===== config.mk =====
export PLATFORM = ihp-sg13g2
export DESIGN_NAME = score_display_mux
export DESIGN_NICKNAME = d
export VERILOG_FILES = /design/src/rtl/score_display_mux_pkg.sv /design/src/rtl/score_display_mux_bin2bcd_seq.sv /design/src/rtl/score_display_mux.sv
export SDC_FILE = /design/constraint.sdc
export NUM_CORES = 1
export LEC_CHECK = 0
export BUFFER_PORTS_ARGS = -buffer_cell sg13g2_buf_1
export CORE_MARGIN = 25
export CORE_UTILIZATION = 45
export DETAILED_ROUTE_END_ITERATION = 8
export HOLD_SLACK_MARGIN = 0.12
export PLACE_DENSITY = 0.66
export SETUP_SLACK_MARGIN = 0.05
export SLEW_MARGIN = 10
export SYNTH_ARGS = -nofsm -noshare
export SYNTH_HDL_FRONTEND = slang
export SYNTH_SLANG_ARGS = --single-unit

===== constraint.sdc =====
create_clock -name clk -period 1.2 [get_ports clk]
set_input_delay 0.12 -clock clk [delete_from_list [all_inputs] [get_ports clk]]
set_output_delay 0.12 -clock clk [all_outputs]
set_load 0.02 [all_outputs]

===== src/rtl/score_display_mux_pkg.sv =====
// Shared constants and types for the multiplexed score display.
package score_disp_pkg;

  localparam logic [6:0] SEG_BLANK = 7'b1111111;

  // Active-low {g,f,e,d,c,b,a} patterns for decimal digits 0..9.
  localparam logic [6:0] SEG_DIGIT [10] = '{
    7'b1000000, 7'b1111001, 7'b0100100, 7'b0110000, 7'b0011001,
    7'b0010010, 7'b0000010, 7'b1111000, 7'b0000000, 7'b0010000
  };

  typedef enum logic [1:0] {IDLE, CONV, COMMIT} state_t;

  function automatic int unsigned pow10(input int unsigned n);
    int unsigned r;
    r = 1;
    for (int unsigned i = 0; i < n; i++) r = r * 10;
    return r;
  endfunction

  // Nibbles above 9 never reach the decoder; they map to blank for safety.
  function automatic logic [6:0] seg_decode(input logic [3:0] v);
    if (v > 4'd9) return SEG_BLANK;
    return SEG_DIGIT[v];
  endfunction

endpackage


===== src/rtl/score_display_mux_bin2bcd_seq.sv =====
// Sequential double-dabble converter: one bit per cycle, start counts as the
// first shift. Scores that do not fit in DIGITS decimal digits saturate to 9s.
module bin2bcd_seq
  import score_disp_pkg::*;
#(
  parameter int SCORE_W = 6,
  parameter int DIGITS  = 2
) (
  input  logic                  clk,
  input  logic                  rst_n,
  input  logic                  start,
  input  logic [SCORE_W-1:0]    bin,
  output logic [4*DIGITS-1:0]   bcd,
  output logic                  sat,
  output logic                  busy,
  output logic                  last,
  output logic                  done
);

  localparam int BW = 4 * DIGITS;
  localparam int CW = (SCORE_W > 1) ? $clog2(SCORE_W) : 1;

  logic [SCORE_W-1:0] bin_sr;
  logic [BW-1:0]      bcd_sr;
  logic [BW-1:0]      bcd_base;
  logic [BW-1:0]      bcd_adj;
  logic [CW-1:0]      cnt;
  logic               shift_in;

  // A fresh start shifts from an all-zero BCD accumulator.
  assign bcd_base = start ? '0 : bcd_sr;
  assign shift_in = start ? bin[SCORE_W-1] : bin_sr[SCORE_W-1];

  genvar gi;
  generate
    for (gi = 0; gi < DIGITS; gi++) begin : g_adj
      assign bcd_adj[gi*4 +: 4] = (bcd_base[gi*4 +: 4] >= 4'd5) ?
                                  bcd_base[gi*4 +: 4] + 4'd3 : bcd_base[gi*4 +: 4];
    end
  endgenerate

  // High on the edge that performs the final shift.
  assign last = busy ? (cnt == CW'(SCORE_W - 1)) : (start && (SCORE_W == 1));
  assign bcd  = sat ? {DIGITS{4'd9}} : bcd_sr;

  // Shift/add-3 datapath with its own bit counter.
  always_ff @(posedge clk) begin
    if (!rst_n) begin
      bin_sr <= '0;
      bcd_sr <= '0;
      cnt    <= '0;
      sat    <= 1'b0;
      busy   <= 1'b0;
      done   <= 1'b0;
    end else begin
      done <= 1'b0;
      if (start) begin
        bin_sr <= bin << 1;
        bcd_sr <= {bcd_adj[BW-2:0], shift_in};
        cnt    <= CW'(1);
        sat    <= (32'(bin) >= pow10(DIGITS));
        busy   <= (SCORE_W > 1);
        done   <= (SCORE_W == 1);
      end else if (busy) begin
        bin_sr <= bin_sr << 1;
        bcd_sr <= {bcd_adj[BW-2:0], shift_in};
        cnt    <= cnt + 1'b1;
        if (last) begin
          busy <= 1'b0;
          done <= 1'b1;
        end
      end
    end
  end

endmodule


===== src/rtl/score_display_mux.sv =====
// Multi-player score display driver: shared BCD converter sequenced per
// player, atomic commit to display registers, digit scan, blink and decode.
module score_display_mux
  import score_disp_pkg::*;
#(
  parameter int NUM_PLAYERS = 2,
  parameter int SCORE_W     = 6,
  parameter int DIGITS      = 2,
  parameter int REFRESH_DIV = 100000,
  parameter int BLINK_DIV   = 250
) (
  input  logic                             clk,
  input  logic                             rst_n,
  input  logic [NUM_PLAYERS*SCORE_W-1:0]   score,
  input  logic                             load,
  input  logic                             blank_lz,
  input  logic [NUM_PLAYERS-1:0]           blink_en,
  output logic [6:0]                       seg,
  output logic [NUM_PLAYERS*DIGITS-1:0]    an,
  output logic                             busy,
  output logic                             done,
  output logic [NUM_PLAYERS-1:0]           ovf
);

  localparam int ND  = NUM_PLAYERS * DIGITS;
  localparam int BW  = 4 * DIGITS;
  localparam int PW  = (NUM_PLAYERS > 1) ? $clog2(NUM_PLAYERS) : 1;
  localparam int IW  = (ND > 1) ? $clog2(ND) : 1;
  localparam int RW  = $clog2(REFRESH_DIV);
  localparam int BKW = (BLINK_DIV > 1) ? $clog2(BLINK_DIV) : 1;

  state_t                         state;
  logic [NUM_PLAYERS*SCORE_W-1:0] snap;
  logic [PW-1:0]                  player;
  logic [PW-1:0]                  cap_idx;
  logic                           pending;
  logic [BW-1:0]                  res_buf  [NUM_PLAYERS];
  logic [BW-1:0]                  res_full [NUM_PLAYERS];
  logic [BW-1:0]                  disp     [NUM_PLAYERS];
  logic [NUM_PLAYERS-1:0]         sat_buf;
  logic [NUM_PLAYERS-1:0]         sat_full;

  logic                           conv_start;
  logic [BW-1:0]                  conv_bcd;
  logic                           conv_sat;
  logic                           conv_busy;
  logic                           conv_last;
  logic                           conv_done;

  logic [RW-1:0]                  rcnt;
  logic [IW-1:0]                  idx;
  logic [BKW-1:0]                 bcnt;
  logic                           phase;
  logic [6:0]                     digit_seg  [ND];
  logic [ND-1:0]                  digit_hide;
  logic [6:0]                     slot_seg;
  logic [ND-1:0]                  slot_an;

  // The converter is idle in CONV exactly when the next player must start.
  assign conv_start = (state == CONV) && !conv_busy;

  bin2bcd_seq #(
    .SCORE_W (SCORE_W),
    .DIGITS  (DIGITS)
  ) u_conv (
    .clk   (clk),
    .rst_n (rst_n),
    .start (conv_start),
    .bin   (snap[player*SCORE_W +: SCORE_W]),
    .bcd   (conv_bcd),
    .sat   (conv_sat),
    .busy  (conv_busy),
    .last  (conv_last),
    .done  (conv_done)
  );

  genvar gi, gj;
  generate
    // The last player's result is still in the converter at commit time.
    for (gi = 0; gi < NUM_PLAYERS; gi++) begin : g_merge
      assign res_full[gi] = (conv_done && cap_idx == PW'(gi)) ? conv_bcd : res_buf[gi];
      assign sat_full[gi] = (conv_done && cap_idx == PW'(gi)) ? conv_sat : sat_buf[gi];
    end

    for (gi = 0; gi < NUM_PLAYERS; gi++) begin : g_player
      for (gj = 0; gj < DIGITS; gj++) begin : g_digit
        logic       blank;
        assign blank = blank_lz && (gj > 0) && (disp[gi][BW-1:gj*4] == '0);
        assign digit_seg[gi*DIGITS+gj]  = blank ? SEG_BLANK : seg_decode(disp[gi][gj*4 +: 4]);
        assign digit_hide[gi*DIGITS+gj] = blink_en[gi] && phase;
      end
    end
  endgenerate

  // Conversion sequencing, result capture and atomic commit.
  always_ff @(posedge clk) begin
    if (!rst_n) begin
      state   <= IDLE;
      snap    <= '0;
      player  <= '0;
      cap_idx <= '0;
      pending <= 1'b0;
      busy    <= 1'b0;
      done    <= 1'b0;
      ovf     <= '0;
      sat_buf <= '0;
      for (int p = 0; p < NUM_PLAYERS; p++) begin
        res_buf[p] <= '0;
        disp[p]    <= '0;
      end
    end else begin
      done <= 1'b0;
      if (conv_done) begin
        res_buf[cap_idx] <= conv_bcd;
        sat_buf[cap_idx] <= conv_sat;
      end
      case (state)
        IDLE: begin
          if (load) begin
            snap   <= score;
            player <= '0;
            busy   <= 1'b1;
            state  <= CONV;
          end
        end
        CONV: begin
          if (load) pending <= 1'b1;
          if (conv_last) begin
            cap_idx <= player;
            if (player == PW'(NUM_PLAYERS - 1)) state <= COMMIT;
            else player <= player + 1'b1;
          end
        end
        COMMIT: begin
          for (int p = 0; p < NUM_PLAYERS; p++) disp[p] <= res_full[p];
          ovf     <= sat_full;
          done    <= 1'b1;
          pending <= 1'b0;
          if (pending || load) begin
            snap   <= score;
            player <= '0;
            state  <= CONV;
          end else begin
            busy  <= 1'b0;
            state <= IDLE;
          end
        end
        default: state <= IDLE;
      endcase
    end
  end

  // Selected slot: anode one-hot low unless the owning player is blinked off.
  always_comb begin
    slot_seg = digit_seg[idx];
    slot_an  = ~(ND'(1) << idx);
    if (digit_hide[idx]) slot_an = '1;
  end

  // Refresh divider, scan index, blink phase, and registered seg/an pair.
  always_ff @(posedge clk) begin
    if (!rst_n) begin
      rcnt  <= '0;
      idx   <= '0;
      bcnt  <= '0;
      phase <= 1'b0;
      seg   <= SEG_BLANK;
      an    <= '1;
    end else begin
      if (rcnt == RW'(REFRESH_DIV - 1)) begin
        rcnt <= '0;
        if (idx == IW'(ND - 1)) begin
          idx <= '0;
          if (bcnt == BKW'(BLINK_DIV - 1)) begin
            bcnt  <= '0;
            phase <= ~phase;
          end else begin
            bcnt <= bcnt + 1'b1;
          end
        end else begin
          idx <= idx + 1'b1;
        end
      end else begin
        rcnt <= rcnt + 1'b1;
      end
      seg <= slot_seg;
      an  <= slot_an;
    end
  end

endmodule


== After elaboration in Yosys (flattened, before gate mapping) ==
Memories as Yosys holds them, arrays and structs flattened.
Cells that the tools add are included.

* Bits in registers: 80
* Memories kept: 6
* Bits of input ports: 18
* Memory bits (writable): 32
* Output and inout port bits: 15
* Bits in read-only memories: 448
* Word-level logic and storage cells: 186
* Latch bits: 0

* Shift operators: 2
* Equality and inequality tests: 12
* Order comparisons: 14
* Reductions and logical operators: 30
* $mul: 1
* Bitwise logic cells: 14
* Add/subtract/negate cells: 7
* Div/mod/pow operators: 0
* Multiplexer cells: 79

{| class="wikitable"
|+ Memory list
! name !! words !! bits a word !! rd ports !! clocked after memory_dff !! wr ports !! RTL line !! RTL
|-
| (no name shown) || 16 || 7 || 1 || 0 || 0 || score_display_mux_pkg.sv:24 || <nowiki>return SEG_DIGIT[v];</nowiki>
|-
| (no name shown) || 16 || 7 || 1 || 0 || 0 || score_display_mux_pkg.sv:24 ||
|-
| (no name shown) || 16 || 7 || 1 || 0 || 0 || score_display_mux_pkg.sv:24 ||
|-
| (no name shown) || 16 || 7 || 1 || 0 || 0 || score_display_mux_pkg.sv:24 ||
|-
| disp || 2 || 8 || 2 || 0 || 2 || score_display_mux.sv:39 || <nowiki>logic [BW-1:0] disp [NUM_PLAYERS];</nowiki>
|-
| res_buf || 2 || 8 || 2 || 0 || 2 || score_display_mux.sv:37 || <nowiki>logic [BW-1:0] res_buf [NUM_PLAYERS];</nowiki>
|}

{| class="wikitable"
|+ Operator list
! operator !! count
|-
| $mux 7 || 20
|-
| $mux 8 || 9
|-
| $mux 1 || 32
|-
| $mux 12 || 2
|-
| $pmux 12 s2 || 1
|-
| $ge 5x5->1 const B || 4
|-
| $not 4->5 || 4
|-
| $add 17x1->17 const B || 1
|-
| $eq 17x17->1 const B || 1
|-
| $gt 4x4->1 const B || 4
|-
| $bmux 7 s2 || 1
|-
| $mux 6 || 2
|-
| $ne 2x2->1 const B || 6
|-
| $reduce_and 3->1 || 4
|-
| $shiftx 12x5->6 || 1
|-
| $add 8x1->8 const B || 1
|-
| $eq 8x8->1 const B || 1
|-
| $ge 4x3->1 const B || 2
|-
| $logic_and 1x1->1 || 8
|-
| $logic_not 4->1 || 2
|-
| $mux 2 || 4
|-
| $reduce_or 8->1 || 1
|-
| $pmux 2 s3 || 1
|-
| $reduce_and 2->1 || 3
|-
| 34 further kinds || 44
|}

== Depth between registers and ports, before layout ==
Gate-level depths: netlist of the first run.
An unclocked memory read counts as a cell.

* Word-level depth: 10
* Mapped depth: 8
* Depth with buffers taken out: 5

== By module ==
From an unflattened synthesis of the first run, not the netlist that was laid out.

* Cell total of the unflattened synthesis: 634
* Area total of the unflattened synthesis: 10,729.3 um^2

{| class="wikitable"
|+ By module, submodules not included
! module !! times used !! area an instance (um^2) !! cells an instance !! sequential area each (um^2)
|-
| score_display_mux || 1 || 8,900.5 || 534 || 4,604.9
|-
| bin2bcd_seq || 1 || 1,828.8 || 100 || 881.8
|}

== Worst setup path before layout of the first run ==
OpenSTA, ideal clock, no wires.

* Path kind: reg2reg
* Start point: register rcnt[1]
* End point: register bcnt[6]
* Data required time: 1.074 ns
* Library setup time: 0.126 ns
* Period minus slack after synthesis: 1.120 ns
* Arrival: 0.994 ns
* Buffers on the path: 2
* Slack: 0.080 ns
* Cell stages (with the launch flop): 8
* Cells stage by stage: dfrbpq_1 and4_1 buf_2 nand4_1 buf_4 or3_1 or3_1 a21oi_1

* Longest elaborated chain between the ends: 2

{| class="wikitable"
|+ Ends and longest elaborated chain
! item !! RTL line !! RTL
|-
| from (decl) || score_display_mux.sv:50 || <nowiki>logic [RW-1:0] rcnt;</nowiki>
|-
| from (signal assigned) || score_display_mux.sv:184 || <nowiki>rcnt <= rcnt + 1'b1;</nowiki>
|-
| $eq 17x17->1 || score_display_mux.sv:170 || <nowiki>if (rcnt == RW'(REFRESH_DIV - 1)) begin</nowiki>
|-
| $reduce_and 2->1 (no line) || -- ||
|-
| to (signal assigned) || score_display_mux.sv:178 || <nowiki>bcnt <= bcnt + 1'b1;</nowiki>
|-
| to (decl) || score_display_mux.sv:52 || <nowiki>logic [BKW-1:0] bcnt;</nowiki>
|}

Every way passes these cells.
A chain may end at the register's enable or synchronous reset.

== Final worst setup path of the first run ==
* Start point: register rcnt[6]
* End point: register bcnt[3]

Same word-level chain as after synthesis.

==> run summary, run 1 <==
- **Slew headroom** 87.6%
- **clock transition time at the flip-flop clock pins of the worst setup and hold paths** 0.03 ns
- **fraction of the yosys area taken by sequential cells** 52.7%
- **worst-margin pin slew** 0.311 ns
- **minimum hold slack** 0.281 ns
- **num ports** 33
- **endpoint of the lowest-slack register-to-register path** bcnt[3]$_SDFFE_PN0P_
- **CTS tree** built
- **min Tclk post-route** 1.14 ns
- **worst-case register-to-register setup slack** 0.06 ns
- **logic depth of the worst register-to-register path** 7
- **number of buffer and inverter instances along the worst setup path** 2
- **Hold Path Cell Cnt** 1
- **class of the most critical hold timing path** flop to flop
- **maximum number of pins on one net before global-route repair** 17
- **number of max-fanout violations in the final report** 1
- **result of the run** finished, violations left
- **Hold Startpoint** sat_buf[1]$_SDFFE_PN0P_
- **Synth Instances** 631
- **number of library cell types mapped by synthesis** 32
- **worst clock skew on the final layout** 0.00275 ns
- **CTS root buf** sg13g2_buf_8
- **vias in the first global route** 4,452
- **top post-synthesis cells by count** sg13g2_dfrbpq_1, sg13g2_nor2_1, sg13g2_nand2_1, sg13g2_buf_1, sg13g2_o21ai_1
- **post-synth top area share** 52.7%
- **xor/xnor cell area share of the yosys netlist** 4.60%
- **standard-cell rows** 39
- **Final Instance Count excl. Fillers** 817
- **clock network latency to the later pin of the worst-skew pair** 0.30 ns
- **pins over their slew limit** 0
- **GP Congestion** 0.496
- **count leader, synth** sg13g2_dfrbpq_1
- **sink of the worst hold path** sat_buf[1]$_SDFFE_PN0P_
- **count of vias placed by the detailed router** 4,498
- **post-synthesis instance area** 10,400 um2
- **global-route total usage across every layer** 5.44%
- **cell accounting for the most synthesized area** sg13g2_dfrbpq_1
- **ratio of final minimum period to clock period** 95.2%
- **number of remaining DRC errors** 0
- **number of buffers added on ports** 32
- **post-detailed-route via-to-cell ratio** 5.51
- **delay-heaviest family, CP** simple AND/OR/NAND/NOR gates
- **delay of the slowest cell on the worst path** 0.18 ns
- **Pleak** 666 nW
- **post-synthesis sequential element count** 112
- **worst path arrival time** 1.33 ns
- **Avg Cell Area, Syn** 16.5 um2
- **maximum fanout count along the critical path** 7
- **number of antenna diodes** 0
- **final wirelength** 16,500 um
- **detailed-routing iteration count for the pre-antenna-repair pass** 4
- **number of well-tap cells placed** 0
- **ratio of total power to cell area** 670 nW/um2
- **placed insts** 777
- **half-perimeter wire length of the detailed placement result** 12,500 um
- **kind of critical path** flop to flop
- **post-synthesis mux area share** 4.03%
- **maximum clock path buffer count** 2
- **compound-cell area share of the yosys netlist** 11.8%
- **data required time at the worst endpoint** 1.38 ns
- **Max Clock Freq** 875 MHz
- **total cell area at the placement stage** 11,500 um2
- **number of CTS-inserted buffers** 17
- **pre-CTS setup slack** -0.0404 ns
- **violations in the final reports** max-fanout violations
- **top cells by area in the synthesized netlist** sg13g2_dfrbpq_1, sg13g2_nor2_1, sg13g2_o21ai_1, sg13g2_a21oi_1, sg13g2_mux2_1
- **main combinational cell family by area after synthesis** simple AND/OR/NAND/NOR gates
- **Warnings, synthesis** 1
- **initial antenna violation count** 0
- **Area growth syn-to-layout** 21.5%
- **Worst setup SP type** flop
- **overflow left after global routing** 0
- **RSZ-0062 raised after global routing** true
- **die extent in y** 202 um
- **final antenna-violating net count** 0
- **IR drop worst, VDD** 18.8 mV
- **first-pass GRT wire length** 26,800 um
- **library cell contributing the largest single delay on the critical path** sg13g2_dfrbpq_1
- **final instance area** 12,700 um2
- **CP Cell Sequence** nor4_2 -> nand4_1 -> buf_4 -> nor3_2 -> buf_1 -> xnor2_1 -> nor2_1
- **die width** 202 um
- **share of cells above drive strength 1** 6.98%
- **Worst setup EP type** flop
- **Net count, final** 837
- **reg-to-reg startpoint** rcnt[6]$_SDFF_PP0_
- **number of levels the H-tree was split into** 4
- **overall power consumption** 8.48 mW
- **number of DRC violations after detailed-routing iteration 0** 179
- **Sink Count** 112
- **setup-violating endpoint count in the final report** 0
- **routed length per placed instance** 20.2 um
- **most frequently used flop master after synthesis** sg13g2_dfrbpq_1
- **die footprint** 40,900 um2
- **final worst slack** 0.0576 ns
- **Hold Vio Cnt, Final** 0
- **post-synthesis simple-gate area fraction** 20.4%
- **max capacitance violation total** 0
- **initial standard-cell utilization of the core** 46.7%
- **area of the placeable core** 22,300 um2
[logic make-up after synthesis]
kind of cell / count (synthesis)
XOR/XNOR: 33
flip-flops: 112
buffers and inverters: 94
other: 1
AO/OA/AOI/OAI: 127
AND/OR/NAND/NOR: 242
multiplexers: 22
[how the worst max path moves through the flow]
stage | startpoint | endpoint | slack (ns) | depth (start not counted)
after floorplan | rcnt[1]$_SDFF_PP0_ | bcnt[6]$_SDFFE_PN0P_ | 0.08 | 7
after global placement | rcnt[1]$_SDFF_PP0_ | rcnt[14]$_SDFF_PP0_ | 0.02 | 6
after detailed placement | rcnt[2]$_SDFF_PP0_ | rcnt[15]$_SDFF_PP0_ | -0.04 | 6
after CTS | rcnt[3]$_SDFF_PP0_ | rcnt[14]$_SDFF_PP0_ | 0.04 | 7
after global routing | rcnt[6]$_SDFF_PP0_ | bcnt[3]$_SDFFE_PN0P_ | -0.01 | 7
final | rcnt[6]$_SDFF_PP0_ | bcnt[3]$_SDFFE_PN0P_ | 0.06 | 7
[repair_timing]
action / in CTS / in global routing
hold endpoints to repair: 18 / 0
gates resized for setup: 2 / 27
pin swaps: 5 / 13
setup buffers: 1 / 6
endpoints found under the setup margin: 20 / 40
hold buffers: 16 / 0
[area by class of cell]
type                            count  area, um2
Fill cell                        1216       9640
Sequential cell                   112       5490
Timing Repair Buffer              117       1080
Clock buffer                       17        749
Tie cell                          112        813
Inverter                           35        191
Multi-Input combinational cell    424       4330
[layout by cell type (no fill, tap or decap), types with 4 or more instances in the layout]
cell and instances:
sg13g2_a21oi_1 45, sg13g2_a22oi_1 29, sg13g2_and2_1 20, sg13g2_and4_1 5, sg13g2_buf_1 85, sg13g2_buf_16 16
sg13g2_buf_2 11, sg13g2_buf_8 4, sg13g2_dfrbpq_1 108, sg13g2_dfrbpq_2 4, sg13g2_dlygate4sd3_1 16, sg13g2_inv_1 35
sg13g2_mux2_1 21, sg13g2_nand2_1 46, sg13g2_nand2b_1 6, sg13g2_nand3_1 13, sg13g2_nand3b_1 6, sg13g2_nand4_1 14
sg13g2_nor2_1 71, sg13g2_nor2b_1 17, sg13g2_nor3_1 14, sg13g2_nor3_2 6, sg13g2_o21ai_1 47, sg13g2_or3_1 4
sg13g2_tiehi 112, sg13g2_xnor2_1 20, sg13g2_xor2_1 13
[routing by layer]
metal,up-vias,track usage [%],wire length (um)
Metal1,2473,-,-
Metal3,64,7.97,6600
Metal2,1959,14.5,9540
Metal4,2,0,325
Metal5,-,0,10
[sequential cells by signal, summed over array words and instances, names as in the netlist, 2 cells and up]
register,cells
seg,7
snap,12
u_conv.bcd_sr,8
u_conv.cnt,3
ovf,2
bcnt,8
sat_buf,2
res_buf,16
an,4
rcnt,17
state,2
idx,2
u_conv.bin_sr,5
disp,16
[where the power goes]
| part | switching (mW) | internal [mW] | total, mW |
|---|---|---|---|
| sequential | 0.0324 | 5.12 | 5.15 |
| clock | 1.02 | 1.99 | 3.01 |
| combinational | 0.195 | 0.122 | 0.317 |
| total | 1.24 | 7.23 | 8.48 |
[metrics by stage]
step / utilization [%] / setup TNS, ns
2_1_floorplan: - / 0
3_3_place_gp: 51.4 / 0
3_5_place_dp: 51.4 / -0.383
4_1_cts: 56.0 / 0
5_1_grt: 56.8 / -0.0113
6_report: 56.8 / 0
Power figures use the tool's default switching activity.
==> inputs of run 2 (changes only) <==
- PLACE_DENSITY: 0.66 -> 0.67
==> run 2 against run 1 <==
Against the previous run: the flow still finishes with violations (max-fanout violations); power increased by 0.14%; first-iteration DRC count increased by 22%; global-route usage about the same; worst hold slack got worse by 0.0024 ns; via count decreased by 1.8%; utilization decreased by 0.53 points; worst setup slack improved by 0.015 ns; clock skew increased by 0.0051 ns; count of clock-buffer cells in the layout unchanged; register-to-register slack improved by 0.02 ns; critical path type unchanged.
==> run summary, run 2 (synthesis results as in run 1) <==
- **Area growth syn-to-layout** 20.4%
- **count of vias placed by the detailed router** 4,419
- **start point of the critical path** rcnt[3]$_SDFF_PP0_
- **maximum number of pins on one net before global-route repair** 17
- **Sink Count** 112
- **ratio of final minimum period to clock period** 93.9%
- **clock network latency to the later pin of the worst-skew pair** 0.30 ns
- **num ports** 33
- **class of the most critical hold timing path** flop to flop
- **Metal2 wire length** 9470 um
- **global-route total usage across every layer** 5.46%
- **result of the run** finished, violations left
- **setup-violating endpoint count in the final report** 0
- **number of levels the H-tree was split into** 4
- **Worst setup EP type** flop
- **die extent in y** 202 um
- **total cell area at the placement stage** 11,400 um2
- **delay of the slowest cell on the worst path** 0.20 ns
- **number of remaining DRC errors** 0
- **Slew headroom** 89.2%
- **minimum hold slack** 0.279 ns
- **ratio of total power to cell area** 677 nW/um2
- **min Tclk post-route** 1.13 ns
- **routed length per placed instance** 20.1 um
- **CTS root buf** sg13g2_buf_8
- **overflow left after global routing** 0
- **vias in the first global route** 4,494
- **overall power consumption** 8.49 mW
- **max capacitance violation total** 0
- **first-pass GRT wire length** 27,000 um
- **final worst slack** 0.0730 ns
- **final total negative setup slack** 0 ns
- **worst path arrival time** 1.30 ns
- **clock transition time at the flip-flop clock pins of the worst setup and hold paths** 0.03 ns
- **number of DRC violations after detailed-routing iteration 0** 219
- **final wirelength** 16,300 um
- **number of buffers added on ports** 32
- **largest register by flop count** rcnt
- **violations in the final reports** max-fanout violations
- **number of antenna diodes** 0
- **area of the placeable core** 22,300 um2
- **data required time at the worst endpoint** 1.38 ns
- **reg-to-reg startpoint** rcnt[3]$_SDFF_PP0_
- **number of well-tap cells placed** 0
- **post-detailed-route via-to-cell ratio** 5.46
- **detailed-routing iteration count for the pre-antenna-repair pass** 4
- **highest-count cells in the layout ignoring fill and taps** sg13g2_tiehi, sg13g2_dfrbpq_1, sg13g2_buf_1, sg13g2_nor2_1, sg13g2_nand2_1
- **Hold Vio Cnt, Final** 0
- **maximum fanout count along the critical path** 8
- **max reg flops** 17
- **Pleak** 672 nW
- **worst-margin pin slew** 0.271 ns
- **number of max-fanout violations in the final report** 1
- **CP Cell Sequence** and4_2 -> nand4_1 -> buf_4 -> or3_1 -> or3_1 -> a21oi_1
- **pre-CTS setup slack** -0.0512 ns
- **share of cells above drive strength 1** 6.43%
- **die footprint** 40,900 um2
- **CP most frequent cell** sg13g2_or3_1
- **most common cell after layout, fill and taps aside** sg13g2_tiehi
- **number of buffer and inverter instances along the worst setup path** 1
- **initial standard-cell utilization of the core** 46.7%
- **maximum clock path buffer count** 2
- **delay-heaviest family, CP** simple AND/OR/NAND/NOR gates
- **worst clock skew on the final layout** 0.00781 ns
- **Final Instance Count excl. Fillers** 809
- **biggest regs** rcnt (17), disp (16), res_buf (16)
- **CTS tree** built
- **GP Congestion** 0.491
- **Hold Startpoint** sat_buf[0]$_SDFFE_PN0P_
- **Max Clock Freq** 887 MHz
- **Net count, final** 829
- **pins over their slew limit** 0
- **placed insts** 773
- **library cell contributing the largest single delay on the critical path** sg13g2_and4_2
- **initial antenna violation count** 0
- **IR drop worst, VDD** 4.27 mV
- **number of CTS-inserted buffers** 17
- **kind of critical path** flop to flop
- **Layout Utilization** 56.2%
- **Worst setup SP type** flop
- **final antenna-violating net count** 0
- **die width** 202 um
- **Metal4 Routed Length** 273 um
- **Detail Route Metal3 WL** 6520 um
- **half-perimeter wire length of the detailed placement result** 12,200 um
- **RSZ-0062 raised after global routing** true
- **standard-cell rows** 39
- **final instance area** 12,500 um2
## run 2: worst paths after layout
path                             end  slack [ns]  depth (start not counted)
max reg2reg     bcnt[6]$_SDFFE_PN0P_        0.07                          6
min          sat_buf[0]$_SDFFE_PN0P_        0.28                          1
min reg2reg  sat_buf[0]$_SDFFE_PN0P_        0.28                          1
max             bcnt[6]$_SDFFE_PN0P_        0.07                          6
## run 2: layout make-up
class | count | area [um2]
Multi-Input combinational cell | 424 | 4290
Fill cell | 1225 | 9760
Sequential cell | 112 | 5500
Clock buffer | 17 | 749
Timing Repair Buffer | 109 | 991
Tie cell | 112 | 813
Inverter | 35 | 191
## run 2: report_power, final
| part | switching (mW) | internal [mW] | total (mW) |
|---|---|---|---|
| sequential | 0.0316 | 5.12 | 5.15 |
| combinational | 0.200 | 0.121 | 0.321 |
| clock | 1.02 | 2.00 | 3.02 |
## run 2: per-layer routing
| metal | global-route usage (%) | share of wire [%] | up-vias |
|---|---|---|---|
| Metal1 | - | - | 2446 |
| Metal4 | 0.0424 | 1.7 | 0 |
| Metal5 | 0 | 0 | - |
| Metal3 | 7.87 | 40 | 68 |
| Metal2 | 14.7 | 58 | 1905 |
## run 2: timing repair
item | CTS | global route
pin swaps | 4 | 10
setup buffers | 1 | 3
endpoints found under the hold margin | 18 | 0
hold buffers | 16 | 0
gates cloned | 0 | 0
gates resized for setup | 4 | 20
endpoints found under the setup margin | 19 | 25
==> inputs of run 3 (changes only) <==
- SYNTH_HIERARCHICAL: not set -> 1
==> run 3 against run 2 <==
Against the previous run: non-clock buffer count rose by 13; cell area up 3.1%; the run still ends with max-fanout violations unresolved; worst hold slack lost 0.11 ns; routed wire length up 8.4%; fmax down 0.26%; largest cell class unchanged; die area grew 2.3%; register-to-register slack hardly changed; synthesized cell count grew 0.48%; clock skew fell by 0.0029 ns.
==> run summary, run 3 <==
- **worst clock skew on the final layout** 0.00493 ns
- **max capacitance violation total** 0
- **top post-synthesis cells by count** sg13g2_dfrbpq_1, sg13g2_nor2_1, sg13g2_o21ai_1, sg13g2_nand2_1, sg13g2_a21oi_1
- **number of antenna diodes** 0
- **initial standard-cell utilization of the core** 46.2%
- **delay of the slowest cell on the worst path** 0.20 ns
- **pre-CTS setup slack** 0.00820 ns
- **result of the run** finished, violations left
- **class of the most critical hold timing path** input pin to flop
- **final antenna-violating net count** 0
- **clock network latency to the later pin of the worst-skew pair** 0.30 ns
- **number of library cell types mapped by synthesis** 41
- **minimum hold slack** 0.168 ns
- **Warnings, synthesis** 4
- **Net count, final** 854
- **post-synthesis instance area** 10,700 um2
- **worst path arrival time** 1.31 ns
- **highest-count cells in the layout ignoring fill and taps** sg13g2_tiehi, sg13g2_dfrbpq_1, sg13g2_buf_1, sg13g2_nor2_1, sg13g2_o21ai_1
- **footprint of the multi-input gates** 4550 um2
- **share of cells above drive strength 1** 7.07%
- **Layout Utilization** 55.6%
- **Hold Vio Cnt, Final** 0
- **final worst slack** 0.0701 ns
- **die width** 204 um
- **Worst setup EP type** flop
- **CTS tree** built
- **vias in the first global route** 4,694
- **overall power consumption** 8.52 mW
- **detailed-routing iteration count for the pre-antenna-repair pass** 4
- **placed insts** 787
- **Worst setup SP type** flop
- **setup-violating endpoint count in the final report** 0
- **post-detailed-route via-to-cell ratio** 5.51
- **area taken by flip-flops and latches** 5500 um2
- **fillcell total** 1,267
- **pins over their slew limit** 0
- **maximum number of pins on one net before global-route repair** 17
- **global-route total usage across every layer** 5.77%
- **die footprint** 41,800 um2
- **initial antenna violation count** 0
- **first-pass GRT wire length** 28,500 um
- **most frequently used flop master after synthesis** sg13g2_dfrbpq_1
- **num ports** 33
- **routed length per placed instance** 21.1 um
- **top cells by area in the synthesized netlist** sg13g2_dfrbpq_1, sg13g2_mux2_1, sg13g2_o21ai_1, sg13g2_nor2_1, sg13g2_a21oi_1
- **violations in the final reports** max-fanout violations
- **Area growth syn-to-layout** 20.4%
- **biggest regs** rcnt (17), disp (16), res_buf (16)
- **min Tclk post-route** 1.13 ns
- **count leader, synth** sg13g2_dfrbpq_1
- **number of well-tap cells placed** 0
- **number of buffers added on ports** 32
- **fraction of the yosys area taken by sequential cells** 51.1%
- **post-synth top area share** 51.1%
- **GP Congestion** 0.505
- **Avg Cell Area, Syn** 16.9 um2
- **largest register by flop count** rcnt
- **cell accounting for the most synthesized area** sg13g2_dfrbpq_1
- **Pleak** 711 nW
- **maximum fanout count along the critical path** 5
- **CTS root buf** sg13g2_buf_8
- **IR drop worst, VDD** 16.7 mV
- **CP Cell Sequence** and4_1 -> nand4_1 -> or2_1 -> buf_1 -> o21ai_1 -> a21oi_2
- **library cell contributing the largest single delay on the critical path** sg13g2_dfrbpq_2
- **ratio of final minimum period to clock period** 94.2%
- **number of max-fanout violations in the final report** 1
- **ratio of total power to cell area** 660 nW/um2
- **number of levels the H-tree was split into** 4
- **Slew headroom** 88.3%
- **data required time at the worst endpoint** 1.38 ns
- **RSZ-0062 raised after global routing** true
- **worst-margin pin slew** 0.294 ns
- **die extent in y** 204 um
- **most common cell after layout, fill and taps aside** sg13g2_tiehi
- **number of remaining DRC errors** 0
- **area of the placeable core** 23,200 um2
- **Synth Instances** 634
- **overflow left after global routing** 0
- **Sink Count** 112
- **clock transition time at the flip-flop clock pins of the worst setup and hold paths** 0.03 ns
- **logic depth of the worst register-to-register path** 6
- **max reg flops** 17
- **Hold Path Cell Cnt** 3
- **half-perimeter wire length of the detailed placement result** 13,400 um
- **standard-cell rows** 40
- **count of vias placed by the detailed router** 4,596
- **post-synthesis sequential element count** 112
- **number of DRC violations after detailed-routing iteration 0** 227
- **kind of critical path** flop to flop
- **number of CTS-inserted buffers** 17
- **Final Instance Count excl. Fillers** 834
- **Max Clock Freq** 885 MHz
- **final wirelength** 17,600 um
- **maximum clock path buffer count** 2
## run 3: cell types whose count changed in the layout (fill, tap and decap cells not counted), moves of 4 or more
cell / previous run / this run
sg13g2_mux2_1: 21 / 36
sg13g2_buf_1: 80 / 92
sg13g2_and2_1: 22 / 32
sg13g2_nor3_1: 15 / 9
sg13g2_a21oi_1: 46 / 42
sg13g2_nand2b_1: 6 / 11
sg13g2_nor2_1: 69 / 56
sg13g2_xnor2_1: 20 / 16
## run 3: worst max-delay path, delay by kind of cell (launching register included)
family | cells | cell delay [ns]
flip-flops | 1 | 0.20
AO/OA/AOI/OAI | 2 | 0.20
buffers and inverters | 1 | 0.09
AND/OR/NAND/NOR | 3 | 0.51
## run 3: cells by family after synthesis
logic type,synth area share (%)
AND/OR/NAND/NOR,19.1
AO/OA/AOI/OAI,11.6
flip-flops,51.1
buffers and inverters,6.75
multiplexers,6.82
XOR/XNOR,4.33
other,0.203
## run 3: cell type report
class                           count  area share (%)
Clock buffer                       17            5.80
Multi-Input combinational cell    433            35.2
Inverter                           37            1.57
Timing Repair Buffer              122            8.46
Tie cell                          113            6.35
Sequential cell                   112            42.6
## run 3: routing by layer
metal   share of wire, %  vias up  global-route usage (%)  wire [um]
Metal1                 -     2518                       -          -
Metal4               1.6        0                       0        291
Metal2                58     2022                    15.2      10100
Metal3                41       56                    8.62       7200
Metal5                 0        -                       0          0
## run 3: final timing paths
kind	startpoint	end	slack (ns)
max reg2reg	rcnt[1]$_SDFF_PP0_	bcnt[1]$_SDFFE_PN0P_	0.07
min reg2reg	bcnt[3]$_SDFFE_PN0P_	bcnt[3]$_SDFFE_PN0P_	0.30
max	rcnt[1]$_SDFF_PP0_	bcnt[1]$_SDFFE_PN0P_	0.07
min	rst_n	u_conv/bin_sr[2]$_SDFFE_PN0P_	0.17
## run 3: stage by stage
| step | TNS [ns] | instance area (um2) |
|---|---|---|
| after global placement | 0 | 11700 |
| after global routing | -0.0862 | 12900 |
| after detailed placement | 0 | 11700 |
| final | 0 | 12900 |
| after floorplan | -0.0155 | 11500 |
| after CTS | 0 | 12800 |
## run 3: report_power, final
group,internal (mW),switching [mW]
Clock,2.00,1.03
Sequential,5.12,0.0404
Combinational,0.144,0.193
Total,7.26,1.26
## run 3: what timing repair did
item | 4_1_cts | 5_1_grt
setup buffers | 3 | 12
hold buffers | 15 | 0
gates resized for setup | 2 | 23
hold endpoints to repair | 17 | 0
endpoints found under the setup margin | 13 | 19
pin swaps | 3 | 14
